File: src/rtl/map_table.sv
// Register alias table for the rename stage: speculative map, retirement map and
// per-tag ready bits, with single-cycle misprediction recovery from the retirement map.
module map_table #(
    parameter int ARF_NUM   = 32,
    parameter int ARF_IDX_W = 5,
    parameter int PRF_NUM   = 64,
    parameter int PRF_IDX_W = 6
) (
    input  logic                 clk,
    input  logic                 rst,
    input  logic                 id_inst_vld_i,
    input  logic [ARF_IDX_W-1:0] id_opa_areg_i,
    input  logic [ARF_IDX_W-1:0] id_opb_areg_i,
    input  logic [ARF_IDX_W-1:0] id_dest_areg_i,
    input  logic                 id_dest_vld_i,
    input  logic [PRF_IDX_W-1:0] fl_free_tag_i,
    input  logic                 stall_dp_i,
    input  logic                 cdb_vld_i,
    input  logic [PRF_IDX_W-1:0] cdb_tag_i,
    input  logic                 rob_retire_vld_i,
    input  logic [ARF_IDX_W-1:0] rob_retire_areg_i,
    input  logic [PRF_IDX_W-1:0] rob_retire_tag_i,
    input  logic                 br_recovery_i,
    output logic [PRF_IDX_W-1:0] rat_opa_tag_o,
    output logic [PRF_IDX_W-1:0] rat_opb_tag_o,
    output logic                 rat_opa_rdy_o,
    output logic                 rat_opb_rdy_o,
    output logic [PRF_IDX_W-1:0] rat_dest_tag_o,
    output logic [PRF_IDX_W-1:0] rat_old_dest_tag_o,
    output logic                 rat_fl_pop_o
);

    logic [PRF_IDX_W-1:0] spec_map_q [ARF_NUM];
    logic [PRF_IDX_W-1:0] spec_map_d [ARF_NUM];
    logic [PRF_IDX_W-1:0] ret_map_q  [ARF_NUM];
    logic [PRF_IDX_W-1:0] ret_map_d  [ARF_NUM];
    logic [PRF_NUM-1:0]   rdy_q;
    logic [PRF_NUM-1:0]   rdy_d;

    logic fire;
    logic ren;

    assign fire = id_inst_vld_i & ~stall_dp_i & ~br_recovery_i;
    assign ren  = fire & id_dest_vld_i & (id_dest_areg_i != '0);

    // Source lookup reads the pre-update map, so a source equal to dest sees the old tag.
    always_comb begin
        rat_opa_tag_o = '0;
        rat_opb_tag_o = '0;
        rat_opa_rdy_o = 1'b1;
        rat_opb_rdy_o = 1'b1;
        if (id_opa_areg_i != '0) begin
            rat_opa_tag_o = spec_map_q[id_opa_areg_i];
            rat_opa_rdy_o = rdy_q[rat_opa_tag_o] | (cdb_vld_i & (cdb_tag_i == rat_opa_tag_o));
        end
        if (id_opb_areg_i != '0) begin
            rat_opb_tag_o = spec_map_q[id_opb_areg_i];
            rat_opb_rdy_o = rdy_q[rat_opb_tag_o] | (cdb_vld_i & (cdb_tag_i == rat_opb_tag_o));
        end
    end

    always_comb begin
        rat_fl_pop_o       = ren;
        rat_dest_tag_o     = '0;
        rat_old_dest_tag_o = '0;
        if (ren) begin
            rat_dest_tag_o     = fl_free_tag_i;
            rat_old_dest_tag_o = spec_map_q[id_dest_areg_i];
        end
    end

    // Recovery copies the retirement map including any retirement in the same cycle.
    always_comb begin
        ret_map_d = ret_map_q;
        if (rob_retire_vld_i && (rob_retire_areg_i != '0))
            ret_map_d[rob_retire_areg_i] = rob_retire_tag_i;

        spec_map_d = spec_map_q;
        if (br_recovery_i)
            spec_map_d = ret_map_d;
        else if (ren)
            spec_map_d[id_dest_areg_i] = fl_free_tag_i;

        rdy_d = rdy_q;
        if (cdb_vld_i)
            rdy_d[cdb_tag_i] = 1'b1;
        if (ren)
            rdy_d[fl_free_tag_i] = 1'b0;
    end

    for (genvar gi = 0; gi < ARF_NUM; gi++) begin : g_map
        always_ff @(posedge clk or posedge rst) begin
            if (rst) begin
                spec_map_q[gi] <= PRF_IDX_W'(gi);
                ret_map_q[gi]  <= PRF_IDX_W'(gi);
            end else begin
                spec_map_q[gi] <= spec_map_d[gi];
                ret_map_q[gi]  <= ret_map_d[gi];
            end
        end
    end

    always_ff @(posedge clk or posedge rst) begin
        if (rst)
            rdy_q <= '1;
        else
            rdy_q <= rdy_d;
    end

endmodule

File: config.mk
export PLATFORM = asap7
export DESIGN_NAME = map_table
export DESIGN_NICKNAME = d
export VERILOG_FILES = /design/src/rtl/map_table.sv
export SDC_FILE = /design/constraint.sdc
export NUM_CORES = 1
export LEC_CHECK = 0
export BUFFER_PORTS_ARGS = -buffer_cell BUFx2_ASAP7_75t_R
export CAP_MARGIN = 20
export CORE_ASPECT_RATIO = 1.5
export CORE_MARGIN = 1
export CORE_UTILIZATION = 40
export CORNER = TC
export DETAILED_ROUTE_END_ITERATION = 6
export GPL_ROUTABILITY_DRIVEN = 0
export SYNTH_ARGS = -nofsm -noshare
export SYNTH_HDL_FRONTEND = slang
export SYNTH_SLANG_ARGS = --single-unit
export TNS_END_PERCENT = 50
File: constraint.sdc
# times in ps, capacitances in fF
create_clock -name clk -period 3720 [get_ports clk]
set_input_delay 186 -clock clk [delete_from_list [all_inputs] [get_ports clk]]
set_output_delay 186 -clock clk [all_outputs]
set_load 0.5 [all_outputs]
File: asap7_excerpts/config.mk
# Excerpt of asap7/config.mk
# The design's config.mk overrides what is set with ?=.
export DONT_USE_CELLS          = *x1p*_ASAP7* *xp*_ASAP7*
export DONT_USE_CELLS          += SDF* ICG*
export IO_PLACER_H             ?= M4
export IO_PLACER_V             ?= M5
export PLACE_DENSITY ?= 0.60
export MIN_ROUTING_LAYER       ?= M2
export MIN_CLK_ROUTING_LAYER   ?= M4
export MAX_ROUTING_LAYER       ?= M7
File: asap7_excerpts/tech.lef
# Excerpt of asap7/lef/asap7_tech_1x_201209.lef
LAYER M1
  TYPE ROUTING ;
  DIRECTION VERTICAL ;
  PITCH 0.036 ;
  WIDTH 0.018 ;
END M1
LAYER M2
  TYPE ROUTING ;
  DIRECTION HORIZONTAL ;
  WIDTH 0.018 ;
  PITCH 0.045 0.036 ;
END M2
LAYER M3
  TYPE ROUTING ;
  DIRECTION VERTICAL ;
  PITCH 0.036 ;
  WIDTH 0.018 ;
END M3
LAYER M4
  TYPE ROUTING ;
  DIRECTION HORIZONTAL ;
  PITCH 0.048 ;
  WIDTH 0.024 ;
END M4
LAYER M5
  TYPE ROUTING ;
  DIRECTION VERTICAL ;
  PITCH 0.048 ;
  WIDTH 0.024 ;
END M5
LAYER M6
  TYPE ROUTING ;
  DIRECTION HORIZONTAL ;
  PITCH 0.064 ;
  WIDTH 0.032 ;
END M6
LAYER M7
  TYPE ROUTING ;
  DIRECTION VERTICAL ;
  PITCH 0.064 ;
  WIDTH 0.032 ;
  TYPE ROUTING ;
  DIRECTION VERTICAL ;
END M7
# Excerpt of asap7/lef/asap7sc7p5t_28_R_1x_220121a.lef
SITE asap7sc7p5t
  CLASS CORE ;
  SIZE 0.054 BY 0.270 ;
END asap7sc7p5t
File: asap7_excerpts/setRC.tcl
# Excerpt of asap7/setRC.tcl
# Resistance in kohm and capacitance in fF, per um of wire. Final timing uses extracted values instead.
set_layer_rc -layer M2 -resistance 4.62311E-02 -capacitance 1.84542E-01
set_layer_rc -layer M3 -resistance 3.63251E-02 -capacitance 1.53955E-01
set_layer_rc -layer M4 -resistance 2.03083E-02 -capacitance 1.89434E-01
set_layer_rc -layer M5 -resistance 1.93005E-02 -capacitance 1.71593E-01
set_layer_rc -layer M6 -resistance 1.18619E-02 -capacitance 1.76146E-01
set_layer_rc -layer M7 -resistance 1.25311E-02 -capacitance 1.47030E-01
set_wire_rc -signal -resistance 3.23151E-02 -capacitance 1.73323E-01
set_wire_rc -clock -resistance 5.13971E-02 -capacitance 1.44549E-01
File: asap7_excerpts/cells.lib
/* Parts of the Liberty data used for synthesis and timing (excerpt, values as in the source). It
   holds, for a selection of cell families, the type with the most instances after synthesis (run
   1). It also covers part of the worst setup path after layout (run 1). Delay tables are given for
   some arcs of that path, cut to the rows and columns near its slews and loads. Of an arc's
   conditions, only those that set its delay on the path are kept. All files have the units and
   conditions of the first. Everything else is left out. */
/* asap7/lib/NLDM/asap7sc7p5t_INVBUF_RVT_TT_nldm_220122.lib.gz */
library (asap7sc7p5t_INVBUF_RVT_TT_nldm_211120) {
  delay_model : table_lookup;
  capacitive_load_unit (1,ff);
  leakage_power_unit : "1pW";
  time_unit : "1ps";
  voltage_unit : "1V";
  nom_temperature : 25;
  nom_voltage : 0.7;
  operating_conditions (PVT_0P7V_25C) {
    process : 1;
    temperature : 25;
    voltage : 0.7;
  }
  lu_table_template (delay_template_7x7_x1) {
    variable_1 : input_net_transition;
    variable_2 : total_output_net_capacitance;
  }
  cell (BUFx2_ASAP7_75t_R) {
    area : 0.0729;
    pin (Y) {
      direction : output;
      function : "A";
      max_capacitance : 92.16;
      timing () {
        related_pin : "A";
        timing_sense : positive_unate;
        timing_type : combinational;
        cell_fall (delay_template_7x7_x1) {
          index_1 ("10, 20, 40");
          index_2 ("1.44, 2.88");
          values ( \
            "20.1543, 23.2247", \
            "23.8343, 26.8191", \
            "30.2713, 33.4216" \
          );
        }
      }
    }
    pin (A) {
      direction : input;
      capacitance : 0.534279;
    }
  }
}
/* asap7/lib/NLDM/asap7sc7p5t_OA_RVT_TT_nldm_211120.lib.gz */
library (asap7sc7p5t_OA_RVT_TT_nldm_211120) {
  lu_table_template (delay_template_7x7_x1) {
    variable_1 : input_net_transition;
    variable_2 : total_output_net_capacitance;
  }
  cell (OA21x2_ASAP7_75t_R) {
    area : 0.10206;
    leakage_power () {
      value : 177.822;
    }
    pin (Y) {
      direction : output;
      function : "(A1 * B) + (A2 * B)";
      max_capacitance : 92.16;
    }
    pin (A1) {
      direction : input;
      capacitance : 0.554684;
    }
    pin (A2) {
      direction : input;
      capacitance : 0.584891;
    }
    pin (B) {
      direction : input;
      capacitance : 0.572654;
    }
  }
  cell (OA33x2_ASAP7_75t_R) {
    area : 0.1458;
    pin (Y) {
      direction : output;
      function : "(A1 * B1) + (A1 * B2) + (A1 * B3) + (A2 * B1) + (A2 * B2) + (A2 * B3) + (A3 * B1) + (A3 * B2) + (A3 * B3)";
      max_capacitance : 92.16;
      timing () {
        related_pin : "B1";
        timing_sense : positive_unate;
        timing_type : combinational;
        when : "(A1 * !A2 * !A3 * !B2 * !B3)";
        cell_rise (delay_template_7x7_x1) {
          index_1 ("10, 20");
          index_2 ("1.44, 2.88, 5.76");
          values ( \
            "27.024, 30.904, 37.5134", \
            "30.2877, 34.1727, 40.7631" \
          );
        }
      }
    }
    pin (A1) {
      direction : input;
      capacitance : 0.515753;
    }
    pin (A2) {
      direction : input;
      capacitance : 0.48583;
    }
    pin (A3) {
      direction : input;
      capacitance : 0.550441;
    }
    pin (B1) {
      direction : input;
      capacitance : 0.548862;
    }
    pin (B2) {
      direction : input;
      capacitance : 0.529477;
    }
    pin (B3) {
      direction : input;
      capacitance : 0.585068;
    }
  }
}
/* asap7/lib/NLDM/asap7sc7p5t_SEQ_RVT_TT_nldm_220123.lib */
library (asap7sc7p5t_SEQ_RVT_TT_nldm_220123) {
  cell (DFFASRHQNx1_ASAP7_75t_R) {
    area : 0.37908;
    leakage_power () {
      value : 288.555;
    }
    pin (QN) {
      direction : output;
      function : "IQN";
      max_capacitance : 46.08;
    }
    pin (CLK) {
      direction : input;
      capacitance : 0.462899;
    }
    pin (D) {
      direction : input;
      capacitance : 0.561679;
    }
    pin (RESETN) {
      direction : input;
      capacitance : 0.73979;
    }
    pin (SETN) {
      direction : input;
      capacitance : 1.07945;
    }
    ff (IQN,IQNN) {
      clear : "!SETN";
      clocked_on : "CLK";
      next_state : "!D";
      preset : "!RESETN";
    }
  }
}
/* asap7/lib/NLDM/asap7sc7p5t_SIMPLE_RVT_TT_nldm_211120.lib.gz */
library (asap7sc7p5t_SIMPLE_RVT_TT_nldm_211120) {
  lu_table_template (delay_template_7x7_x1) {
    variable_1 : input_net_transition;
    variable_2 : total_output_net_capacitance;
  }
  cell (NAND2x1_ASAP7_75t_R) {
    area : 0.08748;
    leakage_power () {
      value : 91.2355;
    }
    pin (Y) {
      direction : output;
      function : "(!A) + (!B)";
      max_capacitance : 46.08;
      timing () {
        related_pin : "B";
        timing_sense : negative_unate;
        timing_type : combinational;
        cell_fall (delay_template_7x7_x1) {
          index_1 ("160, 320");
          index_2 ("0.72, 1.44");
          values ( \
            "19.2702, 26.6206", \
            "21.6028, 31.7518" \
          );
        }
      }
    }
    pin (A) {
      direction : input;
      capacitance : 0.990183;
    }
    pin (B) {
      direction : input;
      capacitance : 0.990331;
    }
  }
  cell (OR3x1_ASAP7_75t_R) {
    area : 0.08748;
    pin (Y) {
      direction : output;
      function : "(A) + (B) + (C)";
      max_capacitance : 46.08;
      timing () {
        related_pin : "C";
        timing_sense : positive_unate;
        timing_type : combinational;
        cell_fall (delay_template_7x7_x1) {
          index_1 ("10, 20");
          index_2 ("0.72, 1.44, 2.88");
          values ( \
            "29.074, 32.6708, 38.621", \
            "31.1625, 34.7543, 40.6799" \
          );
        }
      }
    }
    pin (A) {
      direction : input;
      capacitance : 0.591509;
    }
    pin (B) {
      direction : input;
      capacitance : 0.553062;
    }
    pin (C) {
      direction : input;
      capacitance : 0.553348;
    }
  }
}
=== Cells and area after synthesis (run 1), for the excerpt's cell types ===
{| class="wikitable"
|+ Instances and area
! library cell !! number !! area of all instances (µm²)
|-
| NAND2x1 || 457 || 39.978
|-
| DFFASRHQNx1 || 442 || 167.553
|-
| OA21x2 || 432 || 44.090
|-
| OR3x1 || 306 || 26.769
|-
| BUFx2 || 269 || 19.610
|-
| OA33x2 || 23 || 3.353
|-
| types not in the excerpt (30) || 1476 || 135.215
|-
| all cells || 3405 || 436.569
|}

=== Slew, load and delay along the final worst setup path (run 1) ===
With extracted wires. A load is pins plus wire; the timer also models wire resistance, so a delay can differ from the table's value at that load.

* Path kind: input to output
* Input arrival: 186.0 ps

{| class="wikitable"
|+ Arc by arc
! library cell !! timing arc !! edges !! input wire delay (ps) !! input slew (ps) !! fanout !! output load (fF) !! cell delay (ps) !! output arrival (ps)
|-
| BUFx5 || A->Y || rise->rise || 0.3 || 0.9 || 120 || 105.61 || 85.6 || 271.9
|-
| BUFx3 || A->Y || rise->rise || 30.8 || 233.6 || 71 || 62.42 || 115.3 || 418.0
|-
| NAND2x1 || B->Y || rise->fall || 8.6 || 212.2 || 1 || 0.48 || 17.3 || 443.9
|-
| OA211x2 || B->Y || fall->fall || 0.0 || 31.8 || 1 || 0.61 || 42.3 || 486.2
|-
| OR3x1 || C->Y || fall->fall || 0.0 || 16.7 || 1 || 0.75 || 30.6 || 516.9
|-
| AO33x2 || B1->Y || fall->fall || 0.1 || 14.2 || 2 || 3.37 || 45.3 || 562.3
|-
| NOR2x1 || A->Y || fall->rise || 1.0 || 23.0 || 33 || 23.86 || 100.9 || 664.1
|-
| AND2x2 || B->Y || rise->rise || 7.8 || 223.4 || 1 || 0.76 || 47.1 || 719.0
|-
| OA33x2 || B1->Y || rise->rise || 0.1 || 15.3 || 1 || 0.67 || 26.7 || 745.7
|-
| AO21x1 || A2->Y || rise->rise || 0.1 || 11.2 || 1 || 0.60 || 18.1 || 763.9
|-
| AND5x1 || D->Y || rise->rise || 0.0 || 9.8 || 1 || 2.74 || 48.5 || 812.5
|-
| OAI21x1 || A1->Y || rise->fall || 1.1 || 34.1 || 1 || 0.89 || 12.9 || 826.5
|-
| BUFx2 || A->Y || fall->fall || 0.1 || 13.5 || 1 || 0.70 || 19.9 || 846.5
|}

* Arrival: 846.5 ps
* Data required time: 3534.0 ps
* Setup slack: 2687.5 ps

==> results.md, run 1 <==
* Post-Syn Area at 437 sq um
* Worst Path Required at 3534 ps
* Setup Buffers After CTS at 0
* PwrDens at 930 nW/um^2
* Compound-Gate Fraction of Synth Area at 23.4%
* # resized after CTS at 0
* PortBufs at 72
* Drt wl/cell at 3.32 microns
* Startpoint types: input port
* Vias in the first global route at 28500
* H-tree Lvls at 1
* Simple-Gate Fraction of Synth Area at 30.1%
* Final period util at 27.8%
* Row count at 149
* Final hold vios at 0
* Sequential share of power at 43.6%
* CP max stage cell: BUFx3
* Drt first pass iters at 4
* Core area at 1080 sq um
* Async SR Flop Fraction at 100%
* Worst Setup End Kind: primary output
* Setup-failing EPs final at 0
* Min cycle time layout at 1033 ps
* Seq/Total Area, Yosys at 38.4%
* Crit Path Class: input port to primary output
* Antenna Cells at 0
* Yosys warning count at 1
* Die ar. at 1230 sq um
* Synthesized flop and latch total at 442
* Clk root buf: BUFx8
* Min-Delay Path Class: flip-flop to flip-flop
* Antenna Violating Nets Remaining at 0
* Outcome: finished, violations left
* Relative max-transition margin at -79.3%
* Main combinational cell family by area after synthesis: simple AND/OR/NAND/NOR gates
* Crit path DAT at 847 ps
* Largest net degree at the start of global routing at 151
* Clock Path Buffers at 3
* R2R setup slack at 3531 ps
* Crit-path max FO at 120
* GRT Util Overall at 12.7%
* # hold bufs at CTS at 0
* Setup Skew at 10.6 ps
* Slew @ Worst Pin at 574 ps
* Skew-Pair Late Insertion Delay at 104 ps
* Fin Setup TNS at 0 ps
* Pins Over Slew Limit at 123
* Crit-path cells: BUFx5 > BUFx3 > NAND2x1 > OA211x2 > OR3x1 > AO33x2 > NOR2x1 > AND2x2 > OA33x2 > AO21x1 > AND5x1 > OAI21x1 > BUFx2
* Switching Share at 33.2%
* DRC viols at 0
* Via count at 34000
* Netlist cell types at 36
* Adder-cell share of the synthesized area at 0%
* RSZ-0062 raised after global routing: false
* Top delay family on crit path: simple AND/OR/NAND/NOR gates
* First-pass GRT wire length at 18900 microns
* Clock share of power at 25.1%
* TritonCTS Buffers at 25
* Worst-path clk slew at 18 ps
* GR Overflow Total at 0
* CTS tree: built
* P_leak at 332 nW
* Max-Cap Viols at 0
* Total wire length at 13500 microns
* Layout Nets at 3716
* Crit path buf inv count at 3
* Die Ht at 42.5 microns
* Maximum vdd drop at 0.470 mV
* Synth Flop Type: DFFASRHQNx1
* # clock sinks at 442
* Vias/cell at 8.38
* Die Wd at 29.0 microns
* Dpl hpwl at 9130 microns
* Avg Cell Area, Syn at 0.128 sq um
* Combinational share of power at 31.3%
* Crit path largest cell delay at 115 ps
* Max Freq at 969 MHz
* Ports at 73
* Fin util at 42.7%
* Initial Utilization at 40.3%
* P&R area growth vs syn at 5.95%
* Initial DRC Count at 1040
* Xor/xnor share of the synthesized area at 0.448%
* Share of cells above drive strength 1 at 30.0%
* P_sw at 0.143 mW
* Failing checks: slew limit
* Int Power at 0.287 mW
* Mapped Cells at 3405
-- path summary, 6_finish.rpt --
kind                       cells past startpoint              from              end
setup reg to reg                               4   spec_map_q[162]  spec_map_q[162]
setup / recovery                              13  id_opa_areg_i[0]    rat_opa_rdy_o
max in group asynchronous                      5               rst    ret_map_q[94]
hold / removal                                 1   spec_map_q[186]  spec_map_q[186]
min in group asynchronous                      2               rst        rdy_q[46]
hold reg to reg                                1   spec_map_q[186]  spec_map_q[186]
-- placed cells by master (no fill, tap or decap), types with 2 or more instances in the layout --
cell / netlist / layout
INVx2: 2 / 3
XNOR2x1: 2 / 2
OA21x2: 432 / 432
TIEHIx1: 1 / 442
INVx3: 0 / 4
NOR3x1: 5 / 5
INVx4: 0 / 3
NOR2x1: 257 / 257
DFFASRHQNx1: 442 / 442
AO33x2: 25 / 25
AND4x1: 3 / 3
BUFx2: 269 / 68
OAI21x1: 7 / 7
BUFx10: 0 / 8
BUFx5: 0 / 3
AND2x2: 172 / 172
INVx5: 0 / 3
OR5x1: 3 / 3
OA222x2: 2 / 2
AND5x1: 2 / 2
AO21x1: 98 / 98
OA22x2: 2 / 2
OR3x1: 306 / 306
AOI21x1: 76 / 76
OR2x2: 21 / 21
OA211x2: 264 / 264
AND3x1: 247 / 247
AOI22x1: 5 / 5
BUFx16f: 0 / 22
OA33x2: 23 / 23
INVx1: 213 / 210
NAND2x1: 457 / 457
OR4x1: 15 / 15
XNOR2x2: 10 / 10
BUFx6f: 8 / 3
BUFx3: 24 / 24
BUFx8: 0 / 8
AOI211x1: 4 / 4
-- sequential cells by signal (all words and copies together) (netlist names) --
register	cells
ret_map_q	186
spec_map_q	192
rdy_q	64
-- Yosys cell counts (5+ instances only) --
cell,n,share of area (%)
BUFx2,269,4.5
XNOR2x2,10,0.37
AOI21x1,76,2.0
AND2x2,172,3.4
OR3x1,306,6.1
INVx1,213,2.1
OAI21x1,7,0.19
NAND2x1,457,9.2
DFFASRHQNx1,442,38
NOR3x1,5,0.18
AO33x2,25,0.83
BUFx3,24,0.48
OA21x2,432,10
OA211x2,264,7.1
AO21x1,98,2.0
BUFx6f,8,0.27
AND3x1,247,4.9
OA33x2,23,0.77
OR4x1,15,0.35
NOR2x1,257,5.1
OR2x2,21,0.42
AOI22x1,5,0.17
-- metal layers --
layer	wire, microns	track usage, %
M6	2	0
M4	1250	2.32
M7	23	0.184
M3	7270	28.5
M5	475	3.10
M2	4440	27.4
-- power groups by stage --
stage	Combinational (mW)	Clock [mW]	Sequential [mW]
2_1_floorplan	0.118	0	0.188
3_3_place_gp	0.132	0	0.191
3_5_place_dp	0.133	0	0.191
4_1_cts	0.133	0.109	0.188
5_1_grt	0.140	0.113	0.189
6_report	0.135	0.108	0.188
-- stage by stage --
step / std cells / hold slack, ps / power (mW) / worst slack [ps] / instance area (sq um)
after global routing: 4061 / 56.9 / 0.441 / 2662 / 463
after floorplan: 3846 / 53.7 / 0.306 / 1474 / 456
after CTS: 4060 / 55.5 / 0.429 / 2709 / 462
final: 4061 / 55.3 / 0.430 / 2687 / 463
after detailed placement: 4015 / 55.8 / 0.323 / 2703 / 451
after global placement: 4015 / 55.5 / 0.323 / 2718 / 451
-- cell families (layout without fill, tap and decap cells) --
logic type | Yosys count | in the layout
compound gates | 939 | 939
xor+xnor | 12 | 12
buf+inv | 521 | 363
flops | 442 | 442
other cells | 1 | 442
simple gates | 1490 | 1490
-- worst reg2reg max path, stage by stage (launching register included) --
cell	delay (ps)
DFFASRHQNx1	74
INVx1	35
AND2x2	26
OR3x1	16
OA21x2	22
-- layout make-up --
type | instances | area, sq um
timing repair buffer | 103 | 9.00
multi-input combinational | 2441 | 235
inverter | 215 | 9.54
sequential | 442 | 168
tap | 373 | 10.9
clock buffer | 35 | 9.48
clock inverter | 10 | 1.27
tie | 442 | 19.3
fill | 5747 | 622
No activity file was read; power rests on OpenSTA's default activity.
==> run 2, diff against run 1 <==
--- a/config.mk
+++ b/config.mk
@@ -5,6 +5,7 @@
 export SDC_FILE = /design/constraint.sdc
 export NUM_CORES = 1
 export LEC_CHECK = 0
+export ABC_AREA = 1
 export BUFFER_PORTS_ARGS = -buffer_cell BUFx2_ASAP7_75t_R
 export CAP_MARGIN = 20
 export CORE_ASPECT_RATIO = 1.5
==> constraint.sdc (replaced) <==
# times in ps, capacitances in fF
create_clock -name clk -period 900 [get_ports clk]
set_input_delay 45 -clock clk [delete_from_list [all_inputs] [get_ports clk]]
set_output_delay 45 -clock clk [all_outputs]
set_load 0.5 [all_outputs]
==> run 2 against run 1 <==
  * The run still ends with slew limit unresolved
  * Critical path depth rose by 5
  * Sequential share of layout area rose by 0.67 points
  * Wire length rose by 2.0%
  * First-iteration DRC count fell by 10%
  * Flip-flop and latch count did not move
==> results.md, run 2 <==
* Failing checks: slew limit (unchanged)
* Min-Delay Path Class: input port to async pin (was flip-flop to flip-flop)
* Worst-path clk slew at 19 ps (was 18 ps)
* # resized after CTS at 0 (unchanged)
* Slew @ Worst Pin at 323 ps (was 574 ps)
* H-tree Lvls at 1 (unchanged)
* Core area at 1050 sq um (was 1080 sq um)
* Crit-path cells: BUFx3 > INVx8 > NAND2x1 > AOI21x1 > AOI21x1 > NAND2x1 > NAND2x1 > INVx2 > NAND2x2 > BUFx6f > AND2x2 > OAI21x1 > NAND3x1 > AOI21x1 > AOI21x1 > AOI21x1 > NAND2x2 > BUFx2 (was BUFx5 > BUFx3 > NAND2x1 > OA211x2 > OR3x1 > AO33x2 > NOR2x1 > AND2x2 > OA33x2 > AO21x1 > AND5x1 > OAI21x1 > BUFx2)
* Wl on M2 at 4470 microns (was 4440 microns)
* CTS tree: built (unchanged)
* Placed cell count at 3806 (was 4015)
* M4 WL at 1290 microns (was 1250 microns)
* Dominant cells by area after synthesis: DFFASRHQNx1, OA21x2, NAND2x1, AO21x1, AOI21x1 (was DFFASRHQNx1, OA21x2, NAND2x1, OA211x2, OR3x1)
* Relative max-transition margin at -0.889% (was -79.3%)
* Fill count at 5525 (was 5747)
* Netlist cell types at 39 (was 36)
* Crit-path max FO at 97 (was 120)
* GR Overflow Total at 0 (unchanged)
* Skew-Pair Late Insertion Delay at 103 ps (was 104 ps)
* Worst Path Required at 855 ps (was 3534 ps)
* Setup Buffers After CTS at 0 (unchanged)
* Fin util at 43.2% (was 42.7%)
* DR WL M3 at 7440 microns (was 7270 microns)
* Min cycle time layout at 790 ps
* CP max stage cell: NAND2x2 (was BUFx3)
* RSZ-0062 raised after global routing: false (unchanged)
* Die Wd at 28.6 microns (was 29.0 microns)
* Final period util at 87.8%
* Number of flip-flops in the largest register at 192 (unchanged)
* Die Ht at 41.9 microns (was 42.5 microns)
* Avg Cell Area, Syn at 0.135 sq um (was 0.128 sq um)
* FF/Latch Area at 168 sq um (unchanged)
* Ports at 73 (unchanged)
* Vias/cell at 8.52 (was 8.38)
* Post-Place Setup Slack at 167 ps (was 2703 ps)
* Largest net degree at the start of global routing at 102 (was 151)
* Synth area leader: DFFASRHQNx1 (unchanged)
* Count leader, synth: DFFASRHQNx1 (was NAND2x1)
* Mapped Cells at 3138 (was 3405)
* Startpoint types: input port (unchanged)
* Fin Setup TNS at 0 ps (unchanged)
* Max Freq at 1270 MHz
* Vias in the first global route at 27700 (was 28500)
* Post-Syn Area at 424 sq um (was 437 sq um)
* PwrDens at 3630 nW/um^2 (was 930 nW/um^2)
* Crit path largest cell delay at 79 ps (was 115 ps)
* Async SR Flop Fraction at 100% (unchanged)
* Setup Skew at 9.24 ps (was 10.6 ps)
* Die ar. at 1200 sq um (was 1230 sq um)
* Via count at 32900 (was 34000)
* Commonest cells after routing, fill and taps aside: DFFASRHQNx1, TIEHIx1, OA21x2 (was NAND2x1, DFFASRHQNx1, TIEHIx1)
* Maximum vdd drop at 1.64 mV (was 0.470 mV)
* Worst Setup End Kind: primary output (unchanged)
* Share of cells above drive strength 1 at 19.1% (was 30.0%)
* Setup-failing EPs final at 0 (unchanged)
* Drt first pass iters at 5 (was 4)
* Dpl hpwl at 9400 microns (was 9130 microns)
* Antenna Cells at 0 (unchanged)
* Design Power at 1.65 mW (was 0.430 mW)
* Clk root buf: BUFx8 (unchanged)
* Total wire length at 13700 microns (was 13500 microns)
* Antenna Violating Nets Remaining at 0 (unchanged)
* Synth Flop Type: DFFASRHQNx1 (unchanged)
* Outcome: finished, violations left (unchanged)
* Layout Nets at 3517 (was 3716)
* Row count at 147 (was 149)
* Pins Over Slew Limit at 11 (was 123)
* Largest regs: spec_map_q x192, ret_map_q x186, rdy_q x64 (unchanged)
* Most frequent CP cell: AOI21x1
* Largest Register: spec_map_q (unchanged)
* # hold bufs at CTS at 5 (was 0)
* Seq/Total Area, Yosys at 39.5% (was 38.4%)
* Cell area after layout at 454 sq um (was 463 sq um)
* GRT Util Overall at 13.3% (was 12.7%)
* Initial Utilization at 40.3% (about the same)
* # clock sinks at 442 (unchanged)
* Placed inst area at 443 sq um (was 451 sq um)
* DRC viols at 0 (unchanged)
* Yosys warning count at 1 (unchanged)
* Crit path DAT at 745 ps (was 847 ps)
* First-pass GRT wire length at 19200 microns (was 18900 microns)
* Drt wl/cell at 3.56 microns (was 3.32 microns)
* Initial DRC Count at 935 (was 1040)
* Synthesized flop and latch total at 442 (unchanged)
* Clock Path Buffers at 3 (unchanged)
* Synth top cells by count: DFFASRHQNx1, OA21x2, NAND2x1, AO21x1, INVx1 (was NAND2x1, DFFASRHQNx1, OA21x2, OR3x1, BUFx2)
* Non-Filler Instances at 3858 (was 4061)
* P_leak at 294 nW (was 332 nW)
* P&R area growth vs syn at 7.04% (was 5.95%)
* Hold WS at 8.13 ps (was 55.3 ps)
* TritonCTS Buffers at 25 (unchanged)
* Setup WS post-layout at 110 ps (was 2687 ps)
* Final hold vios at 0 (unchanged)
* Footprint of the multi-input gates at 223 sq um (was 235 sq um)
* Max-Cap Viols at 0 (unchanged)
* Yosys top cell area share at 39.5% (was 38.4%)
* PortBufs at 72 (unchanged)
* Crit Path Class: input port to primary output (unchanged)
## run 2: changes by cell type after synthesis, sizes merged, moves of 57 or more
cell   change
BUF       -57
AO22     +131
OA21     -110
AOI21    +123
NAND2    -140
OAI21    +168
INV       +83
AO21     +214
OR3      -293
AND3     -152
OA211    -264
AO221    +153
## run 2: worst max-delay path: cells and delay by family
| kind | cells | cell delay [ps] |
|---|---|---|
| compound gates | 6 | 100 |
| buf+inv | 5 | 241 |
| simple gates | 7 | 243 |
## run 2: per-layer routing
| layer | share of wire [%] | GRT usage [%] | up-vias |
|---|---|---|---|
| M1 | - | - | 11100 |
| M2 | 33 | 28.5 | 19200 |
| M3 | 54 | 30.4 | 2357 |
| M4 | 9.4 | 1.97 | 214 |
| M5 | 3.8 | 3.53 | 2 |
| M6 | 0 | 0 | 2 |
| M7 | 0 | 0 | - |
## run 2: cells by family (layout without fill, tap and decap cells)
kind of cell	after synthesis	after routing	share of synthesized area [%]
compound gates	1333	1333	35.1
xor+xnor	3	3	0.117
buf+inv	547	458	8.05
flops	442	442	39.5
other cells	1	442	0.0103
simple gates	812	812	17.2
## run 2: area by class of cell
cell class	instances	area share [%]
repair buffers	114	2.14
multi-input cells	2148	49.0
tie cells	442	4.26
well taps	368	2.36
clock inverters	11	0.347
flip-flops and latches	442	36.9
inverters	298	2.99
clock buffers	35	2.01
## run 2: path summary, 6_finish.rpt
kind,end,cells past startpoint,slack [ps],start
hold reg to reg,spec_map_q[188],1,60,spec_map_q[188]
max in group asynchronous,ret_map_q[20],7,598,rst
setup / recovery,rat_opa_rdy_o,18,110,id_opa_areg_i[0]
setup reg to reg,spec_map_q[30],4,723,ret_map_q[30]
min in group clk,rdy_q[17],4,10,cdb_vld_i
hold / removal,spec_map_q[119],5,8,rst
## run 2: power breakdown
group | total [mW] | switching (mW) | leakage [nW] | internal [mW]
Combinational | 0.515 | 0.300 | 193 | 0.215
Clock | 0.441 | 0.222 | 15.6 | 0.219
Sequential | 0.692 | 0.0592 | 84.8 | 0.633
==> run 3, diff against run 2 <==
==> constraint.sdc (replaced) <==
# times in ps, capacitances in fF
create_clock -name clk -period 980 [get_ports clk]
set_input_delay 49 -clock clk [delete_from_list [all_inputs] [get_ports clk]]
set_output_delay 49 -clock clk [all_outputs]
set_load 0.5 [all_outputs]
==> run 3 against run 2 <==
  * First-iteration DRC count fell by 13%
  * Design area down 0.24%
  * Final cell count down 0.34%
  * The run now ends clean
  * Global-route usage fell by 0.14 points
==> results.md, run 3 (same netlist as run 2, synthesis figures left out) <==
* Ports at 73 (unchanged)
* Wl on M2 at 4330 microns (was 4470 microns)
* Footprint of the multi-input gates at 223 sq um (unchanged)
* Layout Nets at 3505 (was 3517)
* PwrDens at 3320 nW/um^2 (was 3630 nW/um^2)
* GR Overflow Total at 0 (unchanged)
* # clock sinks at 442 (unchanged)
* Maximum vdd drop at 2.08 mV (was 1.64 mV)
* Largest regs: spec_map_q x192, ret_map_q x186, rdy_q x64 (unchanged)
* Crit-path max FO at 97 (unchanged)
* Share of cells above drive strength 1 at 18.8% (was 19.1%)
* M4 WL at 1270 microns (was 1290 microns)
* Crit Path Class: input port to primary output (unchanged)
* Max Freq at 1220 MHz
* Final period util at 83.7%
* Clock Path Buffers at 3 (unchanged)
* Fill count at 5630 (was 5525)
* Initial Utilization at 40.3% (unchanged)
* Initial DRC Count at 817 (was 935)
* Row count at 147 (unchanged)
* Setup-failing EPs final at 0 (unchanged)
* Commonest cells after routing, fill and taps aside: DFFASRHQNx1, TIEHIx1, OA21x2 (unchanged)
* # resized after CTS at 0 (unchanged)
* Startpoint types: input port (unchanged)
* Sequential share of power at 42.3% (was 42.0%)
* Worst-path clk slew at 19 ps (about the same)
* Slew @ Worst Pin at 320 ps (was 323 ps)
* Via count at 32900 (about the same)
* Relative max-transition margin at 0.0609% (was -0.889%)
* Clk root buf: BUFx8 (unchanged)
* Number of flip-flops in the largest register at 192 (unchanged)
* Placed inst area at 442 sq um (was 443 sq um)
* Die ar. at 1200 sq um (unchanged)
* Setup Skew at 7.98 ps (was 9.24 ps)
* H-tree Lvls at 1 (unchanged)
* Final hold vios at 0 (unchanged)
* PortBufs at 72 (unchanged)
* # hold bufs at CTS at 3 (was 5)
* Largest net degree at the start of global routing at 153 (was 102)
* Fin Setup TNS at 0 ps (unchanged)
* Core area at 1050 sq um (unchanged)
* Vias/cell at 8.57 (was 8.52)
* Drt wl/cell at 3.54 microns (was 3.56 microns)
* Antenna Cells at 0 (unchanged)
* Min cycle time layout at 820 ps
* Drt first pass iters at 4 (was 5)
* Die Wd at 28.6 microns (unchanged)
* DR WL M3 at 7430 microns (was 7440 microns)
* First-pass GRT wire length at 19000 microns (was 19200 microns)
* Total wire length at 13600 microns (was 13700 microns)
* Die Ht at 41.9 microns (unchanged)
* Outcome: finished clean (was finished, violations left)
* P_sw at 0.528 mW (was 0.581 mW)
* Clock share of power at 26.3% (was 26.8%)
* Vias in the first global route at 27400 (was 27700)
* Crit path DAT at 771 ps (was 745 ps)
* Combinational share of power at 31.4% (was 31.2%)
* Setup Buffers After CTS at 0 (unchanged)
* Cell area after layout at 453 sq um (was 454 sq um)
* Min-Delay Path Class: input port to flip-flop (was input port to async pin)
* Worst Path Required at 931 ps (was 855 ps)
* Largest Register: spec_map_q (unchanged)
* GRT Util Overall at 13.2% (was 13.3%)
* P_leak at 293 nW (was 294 nW)
* RSZ-0062 raised after global routing: false (unchanged)
* P&R area growth vs syn at 6.78% (was 7.04%)
* FF/Latch Area at 168 sq um (unchanged)
* DRC viols at 0 (unchanged)
* Switching Share at 35.1% (was 35.2%)
* Pins Over Slew Limit at 0 (was 11)
* TritonCTS Buffers at 24 (was 25)
* Max-Cap Viols at 0 (unchanged)
* Dpl hpwl at 9300 microns (was 9400 microns)
* CTS tree: built (unchanged)
* Antenna Violating Nets Remaining at 0 (unchanged)
* Skew-Pair Late Insertion Delay at 99 ps (was 103 ps)
* Worst Setup End Kind: primary output (unchanged)
* Int Power at 0.975 mW (was 1.07 mW)
-- run 3: changes by cell type in the layout (fill, tap and decap cells not counted), sizes merged --
cell | previous run | this run
BUF | 149 | 136
CKINVDC | 2 | 1
INV | 307 | 308
-- run 3: power groups by stage --
stage / clock network [mW] / registers [mW] / logic (mW)
3_3_place_gp: 0 / 0.647 / 0.461
3_5_place_dp: 0 / 0.647 / 0.463
2_1_floorplan: 0 / 0.640 / 0.396
4_1_cts: 0.398 / 0.636 / 0.465
5_1_grt: 0.412 / 0.638 / 0.489
6_report: 0.395 / 0.635 / 0.472
-- run 3: final timing paths --
kind	from	to	slack (ps)	cells past startpoint
max in group asynchronous	rst	spec_map_q[7]	618	7
min in group asynchronous	rst	ret_map_q[114]	22	5
worst max register to register	ret_map_q[30]	spec_map_q[30]	805	4
worst max-delay path	id_opa_areg_i[0]	rat_opa_rdy_o	160	17
worst min-delay path	cdb_vld_i	rdy_q[17]	15	4
worst min register to register	spec_map_q[189]	spec_map_q[189]	60	1
-- run 3: per-stage QoR --
stage / worst slack (ps) / hold WS (ps) / utilization, % / total power [mW] / std cells
after floorplan: 239 / 56.8 / - / 1.04 / 3579
after global placement: 236 / 59.8 / 42.0 / 1.11 / 3796
after detailed placement: 229 / 60.4 / 42.0 / 1.11 / 3796
after CTS: 229 / 6.07 / 43.0 / 1.50 / 3843
after global routing: 150 / 9.02 / 43.0 / 1.54 / 3845
final: 160 / 15.1 / 43.0 / 1.50 / 3845
-- run 3: layer usage --
metal | GRT usage, % | up-vias
M2 | 27.6 | 19300
M6 | 0 | 2
M1 | - | 11000
M7 | 0 | -
M3 | 30.3 | 2387
M4 | 2.06 | 226
M5 | 3.69 | 2
-- run 3: critical path: stages --
cell and delay, ps:
BUFx3 69, INVx8 69, NAND2x1 51, AOI21x1 19, AOI21x1 21, OAI21x1 21, INVx1 14, OAI21x1 47
NAND2x2 144, NOR2x1 40, OAI21x1 24, AOI21x1 16, OAI21x1 23, AOI21x1 16, OAI21x1 22, NAND2x2 10
BUFx2 19
-- run 3: layout make-up --
class | count | area share, %
timing repair buffer | 103 | 2.03
clock buffer | 33 | 1.96
clock inverter | 11 | 0.277
inverter | 298 | 2.99
multi-input combinational | 2148 | 49.1
tie | 442 | 4.27
sequential | 442 | 37.0
tap | 368 | 2.37
